## config.mk

```make
export PLATFORM = ihp-sg13g2
export DESIGN_NAME = plic_target_ctrl
export DESIGN_NICKNAME = d
export VERILOG_FILES = /design/src/rtl/plic_target_ctrl.sv
export SDC_FILE = /design/constraint.sdc
export NUM_CORES = 1
export LEC_CHECK = 0
export BUFFER_PORTS_ARGS = -buffer_cell sg13g2_buf_4
export CAP_MARGIN = 15
export CORE_MARGIN = 20
export CORE_UTILIZATION = 25
export CTS_CLUSTER_SIZE = 5
export DETAILED_ROUTE_END_ITERATION = 10
export PLACE_DENSITY = 0.5
export SYNTH_ARGS = -nofsm -noshare
export SYNTH_HDL_FRONTEND = slang
export SYNTH_SLANG_ARGS = --single-unit
```

## constraint.sdc

```tcl
create_clock -name clk_i -period 1 [get_ports clk_i]
set_input_delay 0.2 -clock clk_i [delete_from_list [all_inputs] [get_ports clk_i]]
set_output_delay 0.2 -clock clk_i [all_outputs]
set_load 0.02 [all_outputs]
```

## src/rtl/plic_target_ctrl.sv

```systemverilog
// -----------------------------------------------------------------------------
// plic_target_ctrl
//
// Hart-side context controller at the target end of a PLIC. It turns the PLIC
// level notification into a claim pulse, reads the claimed ID back over the
// Avalon-MM master port, presents the ID to the core, and sends the complete
// pulse once the core signals end-of-interrupt. Core configuration writes
// (IE / THRESHOLD / PRIORITY) are forwarded onto the same Avalon port while
// the controller is idle.
//
// Ports
//   clk_i, resetn_i       clock (rising edge), asynchronous active-low reset
//   irq_notify_i          PLIC notification (level)
//   irq_claim_o           PLIC claim, one-cycle pulse
//   irq_complete_o        PLIC complete, one-cycle pulse
//   avm_*                 Avalon-MM master (chipselect/read/write/address/data)
//   cfg_valid_i/ready_o   core config write handshake, cfg_addr_i/cfg_data_i
//   core_irq_o            interrupt pending to the core, core_irq_id_o its ID
//   core_ack_i            core takes the interrupt
//   core_eoi_i            core end-of-interrupt (only honoured in SERVICE)
//   busy_o                controller not idle
//   spurious_cnt_o        saturating count of claims that returned ID 0
//
// Config handshake: a write transfers in a cycle where cfg_valid_i and
// cfg_ready_o are both 1. cfg_ready_o is only ever raised in an IDLE cycle
// with no pending notification, and it is a decode of registered state plus
// the requester's own inputs, so the requester must hold valid, address and
// data stable until it sees ready.
// -----------------------------------------------------------------------------
module plic_target_ctrl #(
    parameter int ID_W         = 3,
    parameter int CLAIM_WAIT   = 2,  // min 1
    parameter int READ_LATENCY = 1,  // min 1
    parameter int GUARD        = 2,  // min 1
    parameter int CNT_W        = 8
) (
    input  logic             clk_i,
    input  logic             resetn_i,
    input  logic             irq_notify_i,
    output logic             irq_claim_o,
    output logic             irq_complete_o,
    output logic             avm_chipselect_o,
    output logic             avm_read_o,
    output logic             avm_write_o,
    output logic [1:0]       avm_address_o,
    output logic [31:0]      avm_writedata_o,
    input  logic [31:0]      avm_readdata_i,
    input  logic             cfg_valid_i,
    output logic             cfg_ready_o,
    input  logic [1:0]       cfg_addr_i,
    input  logic [31:0]      cfg_data_i,
    output logic             core_irq_o,
    output logic [ID_W-1:0]  core_irq_id_o,
    input  logic             core_ack_i,
    input  logic             core_eoi_i,
    output logic             busy_o,
    output logic [CNT_W-1:0] spurious_cnt_o
);

    localparam logic [3:0] S_IDLE     = 4'd0;
    localparam logic [3:0] S_CFG_WR   = 4'd1;
    localparam logic [3:0] S_CLAIM    = 4'd2;
    localparam logic [3:0] S_WAIT_ID  = 4'd3;
    localparam logic [3:0] S_RD_REQ   = 4'd4;
    localparam logic [3:0] S_RD_WAIT  = 4'd5;
    localparam logic [3:0] S_PRESENT  = 4'd6;
    localparam logic [3:0] S_SERVICE  = 4'd7;
    localparam logic [3:0] S_COMPLETE = 4'd8;
    localparam logic [3:0] S_GUARD    = 4'd9;

    localparam logic [1:0] ADDR_ID = 2'd3;

    // One shared timer serves the three timed states.
    localparam int M1   = (CLAIM_WAIT > READ_LATENCY) ? CLAIM_WAIT : READ_LATENCY;
    localparam int MAXC = (M1 > GUARD) ? M1 : GUARD;
    localparam int TW   = (MAXC < 2) ? 1 : $clog2(MAXC);

    localparam logic [TW-1:0] CW_LAST = TW'(CLAIM_WAIT - 1);
    localparam logic [TW-1:0] RL_LAST = TW'(READ_LATENCY - 1);
    localparam logic [TW-1:0] GD_LAST = TW'(GUARD - 1);

    logic [3:0]      state;
    logic [3:0]      state_nx;
    logic [TW-1:0]   tmr;
    logic            run_q;
    logic            cfg_accept;
    logic            id_take;
    logic [ID_W-1:0] id_smp;
    logic            unused_rd;

    assign id_smp    = avm_readdata_i[ID_W-1:0];
    assign unused_rd = ^avm_readdata_i[31:ID_W];

    // run_q is 0 while reset is asserted, which keeps cfg_ready_o low during
    // reset and for the first cycle after release.
    assign cfg_ready_o = cfg_accept;

    always_comb begin
        state_nx   = state;
        cfg_accept = 1'b0;
        id_take    = 1'b0;
        case (state)
            S_IDLE: begin
                if (run_q) begin
                    // A pending notification beats a config request.
                    if (irq_notify_i) begin
                        state_nx = S_CLAIM;
                    end else if (cfg_valid_i) begin
                        state_nx   = S_CFG_WR;
                        cfg_accept = 1'b1;
                    end
                end
            end
            S_CFG_WR:   state_nx = S_IDLE;
            S_CLAIM:    state_nx = S_WAIT_ID;
            S_WAIT_ID:  if (tmr == CW_LAST) state_nx = S_RD_REQ;
            S_RD_REQ:   state_nx = S_RD_WAIT;
            S_RD_WAIT: begin
                if (tmr == RL_LAST) begin
                    id_take  = 1'b1;
                    // ID 0 means nothing was pending: no present, no complete.
                    state_nx = (id_smp == '0) ? S_GUARD : S_PRESENT;
                end
            end
            // eoi arriving with ack is deliberately not carried into SERVICE.
            S_PRESENT:  if (core_ack_i) state_nx = S_SERVICE;
            S_SERVICE:  if (core_eoi_i) state_nx = S_COMPLETE;
            S_COMPLETE: state_nx = S_GUARD;
            S_GUARD:    if (tmr == GD_LAST) state_nx = S_IDLE;
            default:    state_nx = S_IDLE;
        endcase
    end

    always_ff @(posedge clk_i or negedge resetn_i) begin
        if (!resetn_i) begin
            state <= S_IDLE;
            tmr   <= '0;
            run_q <= 1'b0;
        end else begin
            state <= state_nx;
            run_q <= 1'b1;
            if (state_nx != state) begin
                tmr <= '0;
            end else if (state == S_WAIT_ID || state == S_RD_WAIT || state == S_GUARD) begin
                tmr <= tmr + 1'b1;
            end
        end
    end

    // Outputs are registered from the next-state decode so that each one is
    // asserted in exactly the cycle its state is occupied.
    always_ff @(posedge clk_i or negedge resetn_i) begin
        if (!resetn_i) begin
            irq_claim_o      <= 1'b0;
            irq_complete_o   <= 1'b0;
            avm_chipselect_o <= 1'b0;
            avm_read_o       <= 1'b0;
            avm_write_o      <= 1'b0;
            avm_address_o    <= '0;
            avm_writedata_o  <= '0;
            core_irq_o       <= 1'b0;
            core_irq_id_o    <= '0;
            busy_o           <= 1'b0;
            spurious_cnt_o   <= '0;
        end else begin
            irq_claim_o    <= (state_nx == S_CLAIM);
            irq_complete_o <= (state_nx == S_COMPLETE);
            core_irq_o     <= (state_nx == S_PRESENT);
            busy_o         <= (state_nx != S_IDLE);
            avm_read_o     <= (state_nx == S_RD_REQ);
            // The ID register is read-only: a config write aimed at it still
            // costs the CFG_WR cycle but never reaches the bus.
            avm_write_o      <= cfg_accept && (cfg_addr_i != ADDR_ID);
            avm_chipselect_o <= (state_nx == S_RD_REQ) ||
                                (cfg_accept && (cfg_addr_i != ADDR_ID));

            if (cfg_accept) begin
                avm_address_o   <= cfg_addr_i;
                avm_writedata_o <= cfg_data_i;
            end else if (state_nx == S_RD_REQ) begin
                avm_address_o <= ADDR_ID;
            end

            if (id_take) begin
                if (id_smp != '0) begin
                    core_irq_id_o <= id_smp;
                end else if (spurious_cnt_o != '1) begin
                    spurious_cnt_o <= spurious_cnt_o + 1'b1;
                end
            end
        end
    end

endmodule

```

## ihp-sg13g2_excerpts/config.mk

```make
# Excerpt of ihp-sg13g2/config.mk
# The design's config.mk overrides what is set with ?=.
export DONT_USE_CELLS += \
sg13g2_lgcp_1 \
sg13g2_sighold \
sg13g2_slgcp_1 \
sg13g2_dfrbp_2
export CORE_MARGIN ?= 17.5
export PLACE_DENSITY ?= 0.65
export MIN_ROUTING_LAYER    ?= Metal2
export MAX_ROUTING_LAYER    ?= Metal5
```

## ihp-sg13g2_excerpts/tech.lef

```lef
# Excerpt of ihp-sg13g2/lef/sg13g2_tech.lef
LAYER Metal1
  TYPE ROUTING ;
  DIRECTION HORIZONTAL ;
  PITCH 0.42 ;
  WIDTH 0.16 ;
END Metal1
LAYER Metal2
  TYPE ROUTING ;
  DIRECTION VERTICAL ;
  PITCH 0.48 ;
  WIDTH 0.20 ;
END Metal2
LAYER Metal3
  TYPE ROUTING ;
  DIRECTION HORIZONTAL ;
  PITCH 0.42 ;
  WIDTH 0.20 ;
END Metal3
LAYER Metal4
  TYPE ROUTING ;
  DIRECTION VERTICAL ;
  PITCH 0.48 ;
  WIDTH 0.20 ;
END Metal4
LAYER Metal5
  TYPE ROUTING ;
  DIRECTION HORIZONTAL ;
  PITCH 0.42 ;
  WIDTH 0.20 ;
END Metal5
# Excerpt of ihp-sg13g2/lef/sg13g2_stdcell.lef
SITE CoreSite
  CLASS CORE ;
  SIZE 0.48 BY 3.78 ;
END CoreSite
```

## ihp-sg13g2_excerpts/setRC.tcl

```tcl
# Excerpt of ihp-sg13g2/setRC.tcl
# Resistance in kohm and capacitance in pF, per um of wire. Final timing uses extracted values instead.
set_layer_rc -layer Metal2 -resistance 2.53519E-03 -capacitance 1.69121E-04
set_layer_rc -layer Metal3 -resistance 1.54329E-03 -capacitance 1.82832E-04
set_layer_rc -layer Metal4 -resistance 6.31424E-04 -capacitance 1.66454E-04
set_layer_rc -layer Metal5 -resistance 6.84051E-04 -capacitance 8.57431E-05
set_wire_rc -signal -resistance 2.07259E-03 -capacitance 1.73072E-04
set_wire_rc -clock -resistance 2.48603E-03 -capacitance 1.44812E-04
```

## ihp-sg13g2_excerpts/cells.lib

```liberty
/* An excerpt, not the whole library; the values are those that the flow read. It holds, for a
   selection of cell families, the type with the most instances after synthesis (run 1). Some cells
   of the worst setup path after layout (run 1) are included. Some of that path's arcs have their
   delay table, with only the index points near the path's slews and loads. Other cells, attributes
   and tables are omitted. */
/* ihp-sg13g2/lib/sg13g2_stdcell_typ_1p20V_25C.lib */
library (sg13g2_stdcell_typ_1p20V_25C) {
  delay_model : table_lookup;
  capacitive_load_unit (1,pf);
  leakage_power_unit : "1pW";
  time_unit : "1ns";
  voltage_unit : "1V";
  nom_temperature : 25;
  nom_voltage : 1.2;
  operating_conditions (sg13g2_stdcell_typ_1p20V_25C) {
    process : 1;
    temperature : 25;
    voltage : 1.2;
  }
  lu_table_template (TIMING_DELAY_7x7ds1) {
    variable_1 : input_net_transition;
    variable_2 : total_output_net_capacitance;
  }
  cell (sg13g2_and4_2) {
    area : 16.3296;
    pin (X) {
      direction : "output";
      function : "(A*B*C*D)";
      max_capacitance : 0.6;
      timing () {
        related_pin : "B";
        timing_sense : positive_unate;
        timing_type : combinational;
        cell_rise (TIMING_DELAY_7x7ds1) {
          index_1 ("0.0186, 0.0966");
          index_2 ("0.001, 0.0468");
          values ( \
            "0.155848, 0.25536", \
            "0.186775, 0.286222" \
          );
        }
      }
    }
    pin (A) {
      direction : "input";
      capacitance : 0.00237367;
      rise_capacitance : 0.00236495;
      fall_capacitance : 0.0023824;
    }
    pin (B) {
      direction : "input";
      capacitance : 0.00249258;
      rise_capacitance : 0.00253172;
      fall_capacitance : 0.00245345;
    }
    pin (C) {
      direction : "input";
      capacitance : 0.00249039;
      rise_capacitance : 0.00253879;
      fall_capacitance : 0.00244199;
    }
    pin (D) {
      direction : "input";
      capacitance : 0.0024971;
      rise_capacitance : 0.00255491;
      fall_capacitance : 0.00243929;
    }
  }
  cell (sg13g2_buf_8) {
    area : 23.5872;
    pin (X) {
      direction : "output";
      function : "A";
      max_capacitance : 2.4;
      timing () {
        related_pin : "A";
        timing_sense : positive_unate;
        timing_type : combinational;
        cell_rise (TIMING_DELAY_7x7ds1) {
          index_1 ("0.0186, 0.0966");
          index_2 ("0.001, 0.1872");
          values ( \
            "0.0558704, 0.128711", \
            "0.0936785, 0.167695" \
          );
        }
      }
    }
    pin (A) {
      direction : "input";
      capacitance : 0.00856578;
      rise_capacitance : 0.00870885;
      fall_capacitance : 0.00842272;
    }
  }
  cell (sg13g2_dfrbpq_1) {
    area : 48.9888;
    cell_leakage_power : 510.516;
    pin (Q) {
      direction : "output";
      function : "IQ";
      max_capacitance : 0.3;
      timing () {
        related_pin : "CLK";
        timing_sense : non_unate;
        timing_type : rising_edge;
        cell_rise (TIMING_DELAY_7x7ds1) {
          index_1 ("0.0186, 0.0966");
          index_2 ("0.001, 0.0234");
          values ( \
            "0.156312, 0.221556", \
            "0.193883, 0.259702" \
          );
        }
      }
    }
    pin (CLK) {
      direction : "input";
      capacitance : 0.00276968;
      rise_capacitance : 0.00296935;
      fall_capacitance : 0.00253673;
    }
    pin (D) {
      direction : "input";
      capacitance : 0.00141962;
      rise_capacitance : 0.00140953;
      fall_capacitance : 0.00142972;
    }
    pin (RESET_B) {
      direction : "input";
      capacitance : 0.00508666;
      rise_capacitance : 0.00509659;
      fall_capacitance : 0.00507838;
    }
    ff (IQ,IQN) {
      clear : "RESET_B'";
      clocked_on : "CLK";
      next_state : "D";
    }
  }
  cell (sg13g2_inv_1) {
    area : 5.4432;
    cell_leakage_power : 63.0032;
    pin (Y) {
      direction : "output";
      function : "!(A)";
      max_capacitance : 0.3;
    }
    pin (A) {
      direction : "input";
      capacitance : 0.00286745;
      rise_capacitance : 0.0029192;
      fall_capacitance : 0.00281571;
    }
  }
  cell (sg13g2_mux2_1) {
    area : 18.144;
    cell_leakage_power : 246.339;
    pin (X) {
      direction : "output";
      function : "(!S*A0)+(S*A1)";
      max_capacitance : 0.3;
    }
    pin (A0) {
      direction : "input";
      capacitance : 0.00278055;
      rise_capacitance : 0.00282301;
      fall_capacitance : 0.00273808;
    }
    pin (A1) {
      direction : "input";
      capacitance : 0.00288461;
      rise_capacitance : 0.0029269;
      fall_capacitance : 0.00284232;
    }
    pin (S) {
      direction : "input";
      capacitance : 0.00505031;
      rise_capacitance : 0.00509659;
      fall_capacitance : 0.00500403;
    }
  }
  cell (sg13g2_nor2b_2) {
    area : 12.7008;
    pin (Y) {
      direction : "output";
      function : "!(A+!B_N)";
      max_capacitance : 0.6;
      timing () {
        related_pin : "B_N";
        timing_sense : positive_unate;
        timing_type : combinational;
        cell_rise (TIMING_DELAY_7x7ds1) {
          index_1 ("0.0186, 0.0966");
          index_2 ("0.001, 0.0468");
          values ( \
            "0.0785573, 0.213982", \
            "0.116584, 0.252127" \
          );
        }
      }
    }
    pin (A) {
      direction : "input";
      capacitance : 0.00567165;
      rise_capacitance : 0.00582798;
      fall_capacitance : 0.00551533;
    }
    pin (B_N) {
      direction : "input";
      capacitance : 0.00268047;
      rise_capacitance : 0.00272502;
      fall_capacitance : 0.00263592;
    }
  }
}
```

# After elaboration in Yosys (flattened, before gate mapping)
# Index checks and enable logic that the tools add are counted.
# word_totals
out_inout_bits,53
reg_bits,58
in_bits,72
wordCells,64
# op_classes
add_sub_neg,2
n_bitwise,1
n_reduce_logical,12
n_eq_ne,15
muxes,20
# op_table
op,n
4-bit 2-to-1 mux,9
4-bit one-hot mux with 9 select lines,1
"4-bit by 3-bit == test with 1-bit output, second input constant",6
"4-bit by 2-bit == test with 1-bit output, second input constant",3
"4-bit == test, second input constant",3
"8-bit by 1-bit adder with 8-bit output, second input constant",1
1-bit 2-to-1 mux,8
"8-bit != test, second input constant",1
4-bit zero test,1
2-bit 2-to-1 mux,2
4-bit != test,1
2-bit nonzero test,2
4-bit nonzero test,1
3-bit zero test,1
1-bit logical OR,3
3-bit AND reduction,1
3-bit nonzero test,1
"2-bit != test, second input constant",1
2-bit AND reduction,1
"1-bit adder, second input constant",1
1-bit logical AND,1
1-bit inverter,1

# Longest topological paths before layout
# Gate-level depths: netlist (run 1).
# depth
depth_word,7
depth_mapped,7
mapped_depth_nobuf,6

# Worst setup path after synthesis (run 1)
# OpenSTA, ideal clock, no wires.
# synth_timing
path_type,reg-to-reg
from,reg spurious_cnt_o[0]
to,reg spurious_cnt_o[2]
setup_ns,0.128
path_slack_ns,-0.043
n_path_buf,0
required_ns,0.872
stages_incl_launch_ff,6
synth_period_minus_slack_ns,1.043
arrival_time_ns,0.915
cell_sequence,dfrbpq_1 > nand3_1 > or3_1 > o21ai_1 > nor3_1 > xor2_1
# synth_between
elab_chain_cells,2
word_cells_on_any_way,3
classes_between,add/sub: 1; eq/ne: 1; reduce/logical: 1
# synth_lines
item,line_no,rtl
start: declaration,57,output logic [CNT_W-1:0] spurious_cnt_o
start signal: assignment,188,spurious_cnt_o <= spurious_cnt_o + 1'b1;
branches (longest 2 deep; another with 8-bit by 1-bit adder with 8-bit output),-,
# Several ways; the timed one is not identified.
# A chain may end at the register's enable or synchronous reset.

# Worst setup path in the final report (run 1)
# layout_timing
from,reg run_q
to,out cfg_ready_o
# layout_between
elab_chain_cells,2
# layout_lines
item,line_no,rtl
start: declaration,85,logic run_q;
start signal: assignment,138,run_q <= 1'b0;
start signal: assignment,141,run_q <= 1'b1;
1-bit 2-to-1 mux,104,if (run_q) begin
1-bit 2-to-1 mux,102,case (state)
end: declaration,49,"output logic cfg_ready_o,"
# Every way passes these cells.

# Use of the excerpt's cells after synthesis (run 1)
# synth_cell_usage
cell,n,total_area_um2
dfrbpq_1,58,2841.4
mux2_1,34,616.9
inv_1,12,65.3
buf_8,2,47.2
nor2b_2,2,25.4
other types (26),92,952.6
total,200,4548.7

# Slew, load and delay along the final worst setup path (run 1)
# Loads are pin plus wire capacitance. Wire resistance can move a delay away from a plain table lookup.
# layout_launch
path_type,reg-to-output
launch_clk_at_ns,0.3269
# layout_arcs
cell,arc,edges,wire_delay_in_ns,input_slew_ns,load_cap_pF,cell_delay_ns
dfrbpq_1,CLK to Q,rise to rise,0.0000,0.0334,0.0033,0.1702
nor2b_2,B_N to Y,rise to rise,0.0000,0.0254,0.0058,0.0962
and4_2,B to X,rise to rise,0.0000,0.0458,0.0259,0.2205
buf_8,A to X,rise to rise,0.0005,0.0856,0.0289,0.0992
buf_8,A to X,rise to rise,0.0008,0.0300,0.0246,0.0705
# layout_capture
arrival_time_ns,0.9853
required_ns,0.8000
path_slack_ns,-0.1853

==> flow_metrics.py, run 1 <==
metrics = {
    "status": {
        "status": "complete, but fails checks",
        "violations": "max-fanout violations, negative setup slack",
    },
    "clock_tree": {
        "clkTransAtPathRegs_ps": 30,
        "cts_buffers": 17,
        "cts_root_buffer": "buf_4",
        "cts_tree": "done",
        "clock_latency_ps": 330,
        "clk_path_buf_depth": 2,
        "clock_sinks": 58,
        "htree_levels": 4,
    },
    "power": {
        "p_seq_share_pct": 46.2,
        "pwr_density_cell_mw_per_mm2": 1340,
        "power_frac_clock_pct": 20.2,
        "intPower_mw": 7.58,
        "total_power_mw": 9.98,
        "p_sw_mw": 2.41,
        "power_frac_comb_pct": 33.6,
        "ir_worst_vdd_uv": 15700,
        "p_leak_nw": 686,
        "sw_frac_of_total_pct": 24.1,
    },
    "finish": {
        "final_nets": 460,
        "fill_cells": 1016,
        "final_area_mm2": 0.00746,
        "diodes": 0,
        "drive_above_1_share_pct": 44.3,
        "area_delta_synth_final_pct": 64.1,
        "layout.cells.non_filler": 400,
    },
    "sta": {
        "post-route-period-util_pct": 119,
        "min_period_ps": 1190,
        "drv_fanout": 1,
        "slew-limit-headroom_pct": 92.6,
        "worstMarginPinSlew_ps": 186,
        "hold_viol_final": 0,
        "max_freq_mhz": 844,
        "slew_viol_final": 0,
        "worst_slack_ps": -185,
        "hold_slack_ps": 51.8,
        "finClkSkew_ps": 3.74,
        "setup_violations": 35,
        "grt_setup_unrepaired": "true",
    },
    "synthesis": {
        "synth-seq-cells": 58,
        "netlist_instances": 200,
        "yosys-top-cells-area": "dfrbpq_1, mux2_1, nand3_1",
        "yosysMostFrequentCell": "dfrbpq_1",
        "yosys.area.top_type_share_pct": 62.5,
        "ys.flop_type": "dfrbpq_1",
        "synth_nets": 272,
        "ys_top_cells_by_count": "dfrbpq_1, mux2_1, inv_1",
        "ys_warn_count": 1,
        "avgSynthCellArea_um2": 22.7,
        "ys_seq_area_share_pct": 62.5,
        "yosysTopAreaCell": "dfrbpq_1",
        "synth.distinct_cells": 31,
        "syn_area_mm2": 0.00455,
    },
    "floorplan": {
        "n_tap_cell": 0,
        "die_w_um": 175,
        "core-area_mm2": 0.0173,
        "initial_core_util_pct": 26.3,
        "die_h_um": 175,
        "die_area_mm2": 0.0306,
        "rows": 34,
        "io_pins": 125,
    },
    "hold_path": {
        "min_from": "cfg_addr_i[1]",
        "hold_class": "primary input to flop",
    },
    "detailed_routing": {
        "vias": 2027,
        "drt-pass1-iter-count": 4,
        "drtIter0Drc": 72,
        "ant_nets": 0,
        "wirelength_um": 10800,
        "viasPerCell": 5.07,
        "drc_errors": 0,
        "post_drt_wl_per_cell_um": 26.9,
    },
    "setup_path": {
        "crit_arrival_ps": 990,
        "path_class": "flop to primary output",
        "reg2reg_from": "state[0]",
        "crit_start": "run_q",
        "critPathCaptureType": "primary output",
        "crit_path_max_fanout": 2,
        "critPathRequiredTime_ps": 800,
        "worstSetupStartpointType": "flop",
    },
    "place": {
        "io_buffers": 95,
        "dp_hpwl_um": 8330,
        "gp_congestion": 0.543,
        "dp.cells": 353,
        "dpl_cell_area_mm2": 0.00644,
        "dp_slack_ps": -167,
    },
    "global_routing": {
        "grt_max_degree": 17,
        "antenna_found_initial": 0,
        "grt_pass1_wl_um": 16500,
        "grt_pass1_vias": 2305,
        "grt_util_all_layers_pct": 4.92,
        "grt_overflow": 0,
    },
    "flow_run": {
        "max_cap_violations": 0,
    },
}
==> metrics by stage <==
step / TNS, ps / util, %
after CTS: -4840 / 42.0
final: -2540 / 43.2
after detailed placement: -5430 / 37.3
after global routing: -5020 / 43.2
after floorplan: -33.3 / -
after global placement: -4740 / 37.3
==> placed cells by master (no fill, tap or decap), types with 4 or more instances in the layout <==
| master | netlist | final |
|---|---|---|
| buf_4 | 1 | 97 |
| buf_1 | 0 | 55 |
| dfrbpq_1 | 58 | 52 |
| mux2_1 | 34 | 34 |
| buf_8 | 2 | 27 |
| inv_1 | 12 | 16 |
| buf_2 | 4 | 15 |
| nand3_1 | 10 | 10 |
| nor2_2 | 0 | 8 |
| o21ai_1 | 8 | 8 |
| buf_16 | 0 | 7 |
| nand2_1 | 8 | 6 |
| dfrbpq_2 | 0 | 6 |
| nand3b_1 | 5 | 5 |
| a21oi_1 | 7 | 5 |
| xnor2_1 | 4 | 4 |
==> path summary, 6_finish.rpt <==
path | end | slack, ps | cells after the start
min reg2reg | avm_writedata_o[14] | 320 | 1
max reg2reg | spurious_cnt_o[2] | -120 | 7
min in group asynchronous | avm_writedata_o[0] | 90 | 1
max | cfg_ready_o | -190 | 4
min | avm_address_o[1] | 50 | 3
max in group asynchronous | avm_address_o[1] | 610 | 3
==> cells by family (layout without fill, tap and decap cells) <==
group / count (synthesis) / after routing / share of synthesized area (%)
and+or+nand+nor: 61 / 61 / 13.1
other: 1 / 1 / 0.160
DFF: 58 / 58 / 62.5
buffers and inverters: 19 / 219 / 3.59
muxes: 37 / 37 / 14.9
xor gates and xnor gates: 7 / 7 / 2.23
AOI/OAI and AO/OA: 17 / 17 / 3.59
==> repair_timing <==
action,4_1_cts,5_1_grt
pin swaps,12,14
setup buffers,18,3
hold buffers,0,0
setup endpoints to repair,53,56
resized for setup,32,29
==> state kept, by name, summed over array words and instances (netlist names) <==
register and cells:
avm_address_o 2, avm_chipselect_o 1, avm_read_o 1, avm_write_o 1, avm_writedata_o 32, busy_o 1, core_irq_id_o 3, core_irq_o 1
irq_claim_o 1, irq_complete_o 1, run_q 1, spurious_cnt_o 8, state 4, tmr 1
==> area by class of cell <==
cell class | count | area (µm²) | area share, %
Timing Repair Buffer | 176 | 2450 | 32.8
Tie cell | 1 | 7.26 | 0.0973
Clock buffer | 25 | 450 | 6.03
Multi-Input combinational cell | 122 | 1600 | 21.5
Sequential cell | 58 | 2850 | 38.2
Inverter | 12 | 68.9 | 0.924
Clock inverter | 6 | 32.7 | 0.438
==> metal layers <==
layer,wire length [µm],vias up,track usage [%]
Metal4,19,0,0
Metal3,5040,8,8.55
Metal5,0,-,0
Metal2,5710,885,11.4
Metal1,-,1134,-
==> power groups by stage <==
| stage | sequential (mW) | combinational [mW] | clock, mW |
|---|---|---|---|
| 6_report | 4.61 | 3.36 | 2.02 |
| 4_1_cts | 4.61 | 3.22 | 2.07 |
| 2_1_floorplan | 5.01 | 0.971 | 0 |
| 5_1_grt | 4.68 | 3.61 | 2.17 |
| 3_5_place_dp | 4.65 | 2.90 | 0 |
| 3_3_place_gp | 4.63 | 2.91 | 0 |
==> worst max-delay path, cell delays in order (launching register included) <==
cell	delay (ps)
dfrbpq_1	170
nor2b_2	100
and4_2	220
buf_8	100
buf_8	70
Note: power is estimated with default switching activity, not from simulation.
==> run 2, diff against run 1 <==
--- a/config.mk
+++ b/config.mk
@@ -12,6 +12,7 @@
 export CTS_CLUSTER_SIZE = 5
 export DETAILED_ROUTE_END_ITERATION = 10
 export PLACE_DENSITY = 0.5
+export SKIP_LAST_GASP = 1
 export SYNTH_ARGS = -nofsm -noshare
 export SYNTH_HDL_FRONTEND = slang
 export SYNTH_SLANG_ARGS = --single-unit
==> run 2 against run 1 <==
The run still ends with max-fanout violations, negative setup slack unresolved; cell count is the same; clock skew barely moved; non-clock buffer count stayed put; die area did not move; first-iteration DRC count down 8.3%; sequential share of layout area grew 0.24 points; utilization shrank 0.27 points; worst setup slack better by 0.61 ps; combinational power hardly changed; critical path type unchanged; critical endpoint unchanged; largest cell class unchanged; largest power group unchanged; highest routed layer unchanged.
==> flow_metrics.py, run 2 (synthesis gave the netlist of run 1 again) <==
metrics = {
    "sta": {
        "max_freq_mhz": 844,
        "hold_slack_ps": 52.7,
        "worst_slack_ps": -185,
        "grt_setup_unrepaired": "true",
        "min_period_ps": 1180,
        "post-route-period-util_pct": 118,
        "finClkSkew_ps": 3.72,
        "worstMarginPinSlew_ps": 185,
        "hold_viol_final": 0,
        "slew_viol_final": 0,
        "slew-limit-headroom_pct": 92.6,
        "drv_fanout": 1,
        "setup_violations": 39,
    },
    "place": {
        "io_buffers": 95,
        "gp_congestion": 0.543,
        "dp_hpwl_um": 8330,
    },
    "setup_path": {
        "crit_arrival_ps": 980,
        "r2r_cells": 7,
        "path_class": "flop to primary output",
        "critPathCaptureType": "primary output",
        "critPathRequiredTime_ps": 800,
        "reg2reg_slack_ps": -130,
        "worstSetupStartpointType": "flop",
        "r2r-end": "spurious_cnt_o[2]",
        "crit_path_max_fanout": 2,
        "reg2reg_from": "state[0]",
    },
    "finish": {
        "fill_cells": 1018,
        "register_area_mm2": 0.00285,
        "drive_above_1_share_pct": 44.0,
        "area_delta_synth_final_pct": 63.0,
        "largest_register_ffs": 32,
        "final_common_cell": "buf_4",
        "layout_common_cells": "buf_4, buf_1, dfrbpq_1",
        "diodes": 0,
        "multiInputGateArea_mm2": 0.00160,
        "top_register": "avm_writedata_o",
        "final_nets": 460,
        "reg_top3": "avm_writedata_o (32), spurious_cnt_o (8), state (4)",
    },
    "power": {
        "pwr_density_cell_mw_per_mm2": 1340,
        "total_power_mw": 9.96,
        "intPower_mw": 7.56,
        "p_seq_share_pct": 46.3,
        "power_frac_clock_pct": 20.2,
        "power_frac_comb_pct": 33.5,
        "p_leak_nw": 688,
        "sw_frac_of_total_pct": 24.1,
        "ir_worst_vdd_uv": 15700,
        "p_sw_mw": 2.40,
    },
    "clock_tree": {
        "clkTransAtPathRegs_ps": 30,
        "htree_levels": 4,
        "cts_root_buffer": "buf_4",
        "clock_sinks": 58,
        "cts_tree": "done",
        "cts_buffers": 17,
        "clock_latency_ps": 330,
        "clk_path_buf_depth": 2,
    },
    "flow_run": {
        "max_cap_violations": 0,
    },
    "detailed_routing": {
        "drc_errors": 0,
        "post_drt_wl_per_cell_um": 26.9,
        "wirelength_um": 10700,
        "drt-pass1-iter-count": 4,
        "drtIter0Drc": 66,
        "ant_nets": 0,
        "viasPerCell": 5.08,
        "vias": 2033,
    },
    "floorplan": {
        "die_h_um": 175,
        "die_w_um": 175,
        "io_pins": 125,
        "initial_core_util_pct": 26.3,
        "die_area_mm2": 0.0306,
        "core-area_mm2": 0.0173,
        "n_tap_cell": 0,
        "rows": 34,
    },
    "global_routing": {
        "grt_pass1_wl_um": 16500,
        "grt_max_degree": 17,
        "grt_util_all_layers_pct": 4.92,
        "antenna_found_initial": 0,
        "grt_overflow": 0,
        "grt_pass1_vias": 2305,
    },
    "hold_path": {
        "hold_depth": 3,
        "hold_class": "primary input to flop",
        "min_to": "avm_address_o[1]",
        "min_from": "cfg_addr_i[1]",
    },
    "status": {
        "violations": "max-fanout violations, negative setup slack",
        "status": "complete, but fails checks",
    },
}
[run 2: changes by cell type in the layout (fill, tap and decap cells not counted)]
cell and delta:
buf_16 -2, buf_8 +2, nand2_2 -1, nand2_1 +1
[run 2: area by class of cell]
cell class / count / area share (%)
clock buffer: 25 / 6.07
clock inverter: 6 / 0.440
inverter: 12 / 0.930
multi-input combinational: 122 / 21.6
sequential: 58 / 38.5
tie: 1 / 0.0979
timing repair buffer: 176 / 32.4
[run 2: timing repair]
item                                    CTS  global route
gates resized for setup                  32            26
endpoints found under the setup margin   53            56
setup buffers                            18             3
pin swaps                                12            11
gates cloned                              0             0
hold buffers                              0             0
[run 2: how the worst max path moves through the flow]
stage | from | end | slack, ps | cells past startpoint
final | run_q | cfg_ready_o | -180 | 4
after global routing | state[0] | spurious_cnt_o[2] | -250 | 7
after CTS | state[3] | cfg_ready_o | -180 | 4
after detailed placement | avm_readdata_i[2] | tmr | -170 | 7
after global placement | avm_readdata_i[2] | tmr | -170 | 7
after floorplan | spurious_cnt_o[1] | spurious_cnt_o[2] | -30 | 5
[run 2: worst max-delay path, cell delays in order (launching register included)]
cell and delay [ps]:
dfrbpq_1 170, nor2b_2 100, and4_2 220, buf_8 100, buf_8 70
[run 2: power by group through the flow]
| stage | clock network [mW] | registers [mW] | logic (mW) |
|---|---|---|---|
| finish | 2.01 | 4.61 | 3.34 |
| detailed placement | 0 | 4.65 | 2.90 |
| global placement | 0 | 4.63 | 2.91 |
| floorplan | 0 | 5.01 | 0.971 |
| CTS | 2.07 | 4.61 | 3.22 |
| global route | 2.17 | 4.68 | 3.59 |
[run 2: per-layer routing]
layer	up-vias	wire (µm)	track usage (%)
Metal1	1134	-	-
Metal2	891	5690	11.4
Metal3	8	5050	8.55
Metal4	0	18	0
Metal5	-	0	0
[run 2: stage by stage]
step | cell area [µm²] | instances | setup WS [ps] | utilization, % | TNS (ps)
detailed placement | 6440 | 353 | -167 | 37.3 | -5430
global placement | 6440 | 353 | -174 | 37.3 | -4740
floorplan | 4570 | 200 | -25.4 | - | -33.3
global route | 7420 | 400 | -252 | 42.9 | -5470
finish | 7420 | 400 | -185 | 42.9 | -2610
CTS | 7250 | 399 | -180 | 42.0 | -4840
==> run 3, diff against run 2 <==
--- a/config.mk
+++ b/config.mk
@@ -7,6 +7,7 @@
 export LEC_CHECK = 0
 export BUFFER_PORTS_ARGS = -buffer_cell sg13g2_buf_4
 export CAP_MARGIN = 15
+export CORE_ASPECT_RATIO = 1.5
 export CORE_MARGIN = 20
 export CORE_UTILIZATION = 25
 export CTS_CLUSTER_SIZE = 5
==> run 3 against run 2 <==
The run still ends with max-fanout violations, negative setup slack unresolved; via count about the same; utilization increased by 1.1 points; count of clock-buffer cells in the layout increased by 1; sequential share of layout area decreased by 1.3 points; flip-flop and latch count unchanged; largest cell class unchanged; largest power group unchanged.
==> flow_metrics.py, run 3 (synthesis gave the netlist of run 1 again) <==
metrics = {
    "sta": {
        "worst_slack_ps": -196,
        "drv_fanout": 1,
        "min_period_ps": 1200,
        "grt_setup_unrepaired": "true",
        "worstMarginPinSlew_ps": 176,
        "finClkSkew_ps": 3.79,
        "slew-limit-headroom_pct": 93.0,
        "hold_viol_final": 0,
        "max_freq_mhz": 836,
        "hold_slack_ps": 80.1,
        "slew_viol_final": 0,
        "setup_violations": 52,
        "post-route-period-util_pct": 120,
    },
    "setup_path": {
        "crit_path_max_fanout": 2,
        "reg2reg_from": "run_q",
        "path_class": "flop to primary output",
        "critPathCaptureType": "primary output",
        "cp-endpoint": "cfg_ready_o",
        "reg2reg_slack_ps": -160,
        "r2r_cells": 7,
        "crit_start": "run_q",
        "critPathRequiredTime_ps": 800,
        "r2r-end": "tmr",
        "worstSetupStartpointType": "flop",
        "crit_arrival_ps": 1000,
    },
    "place": {
        "dp_slack_ps": -215,
        "dpl_cell_area_mm2": 0.00643,
        "io_buffers": 95,
        "dp_hpwl_um": 8490,
        "gp_congestion": 0.484,
        "dp.cells": 351,
    },
    "floorplan": {
        "io_pins": 125,
        "core-area_mm2": 0.0175,
        "die_h_um": 205,
        "die_area_mm2": 0.0308,
        "rows": 42,
        "n_tap_cell": 0,
        "die_w_um": 150,
        "initial_core_util_pct": 26.1,
    },
    "detailed_routing": {
        "viasPerCell": 5.02,
        "wirelength_um": 10800,
        "metal3WireLength_um": 4460,
        "wl_metal4_um": 14,
        "post_drt_wl_per_cell_um": 26.6,
        "wl_metal2_um": 6310,
        "ant_nets": 0,
        "vias": 2035,
        "drt-pass1-iter-count": 5,
        "drc_errors": 0,
        "drtIter0Drc": 56,
    },
    "finish": {
        "drive_above_1_share_pct": 40.2,
        "largest_register_ffs": 32,
        "area_delta_synth_final_pct": 69.0,
        "top_register": "avm_writedata_o",
        "final_area_mm2": 0.00769,
        "final_nets": 464,
        "reg_top3": "avm_writedata_o (32), spurious_cnt_o (8), state (4)",
        "final_common_cell": "buf_4",
        "diodes": 0,
        "layout.cells.non_filler": 405,
        "layout_common_cells": "buf_4, buf_1, dfrbpq_1",
    },
    "clock_tree": {
        "clock_latency_ps": 290,
        "clkTransAtPathRegs_ps": 30,
        "htree_levels": 4,
        "postCtsHoldBufs": 0,
        "cts_buffers": 17,
        "cts_root_buffer": "buf_8",
        "cts_tree": "done",
        "clk_path_buf_depth": 2,
        "clock_sinks": 58,
    },
    "global_routing": {
        "grt_pass1_wl_um": 16400,
        "grt_util_all_layers_pct": 5.08,
        "grt_pass1_vias": 2268,
        "busiest_layer": "Metal2",
        "use_metal4_pct": 0,
        "grt_overflow": 0,
        "antenna_found_initial": 0,
        "grt_max_degree": 17,
        "use_metal3_pct": 7.67,
        "use_metal2_pct": 13.2,
    },
    "power": {
        "p_leak_nw": 689,
        "ir_worst_vdd_uv": 42200,
        "pwr_density_cell_mw_per_mm2": 1460,
        "total_power_mw": 11.2,
    },
    "status": {
        "violations": "max-fanout violations, negative setup slack",
        "status": "complete, but fails checks",
    },
    "hold_path": {
        "hold_class": "primary input to flop",
    },
    "flow_run": {
        "max_cap_violations": 0,
    },
}
run 3: worst max-delay path, stage by stage, from the launching register on:
cell      delay [ps]
dfrbpq_1         170
nor2b_2          110
and4_2           200
buf_8             90
buf_16            70
buf_16            60
run 3: layer usage:
metal / vias to the layer above / share of wire (%)
Metal2: 885 / 59
Metal1: 1146 / -
Metal5: - / 0
Metal4: 0 / 0.13
Metal3: 4 / 41
run 3: what timing repair did:
item | 4_1_cts | 5_1_grt
pin swaps | 9 | 9
setup buffers | 21 | 5
resized for setup | 19 | 17
endpoints found under the setup margin | 46 | 56
run 3: worst min path at each step:
stage / from / endpoint / cells after the start
global route: cfg_data_i[14] / avm_writedata_o[14] / 2
floorplan: core_eoi_i / irq_complete_o / 2
CTS: cfg_addr_i[0] / avm_address_o[0] / 3
finish: cfg_addr_i[0] / avm_address_o[0] / 3
global placement: avm_writedata_o[13] / avm_writedata_o[13] / 1
detailed placement: avm_writedata_o[31] / avm_writedata_o[31] / 1
run 3: final cells by class:
type                    count  area, µm²
fillers                  1023       9760
flip-flops and latches     58       2850
repair buffers            180       2330
multi-input cells         122       1580
clock buffers              26        815
inverters                  12       68.9
clock inverters             6       32.7
tie cells                   1       7.26
run 3: where the power goes:
| part | switching (mW) | total (mW) | internal [mW] |
|---|---|---|---|
| Sequential | 0.299 | 4.61 | 4.31 |
| Clock | 0.914 | 3.42 | 2.51 |
| Combinational | 1.35 | 3.17 | 1.81 |
| Total | 2.57 | 11.2 | 8.63 |
run 3: metrics by stage:
stage,setup TNS [ps],utilization [%]
4_1_cts,-4470,43.3
3_3_place_gp,-4370,36.9
3_5_place_dp,-4450,36.9
6_report,-4160,44.1
5_1_grt,-7630,44.1
2_1_floorplan,-33.3,-
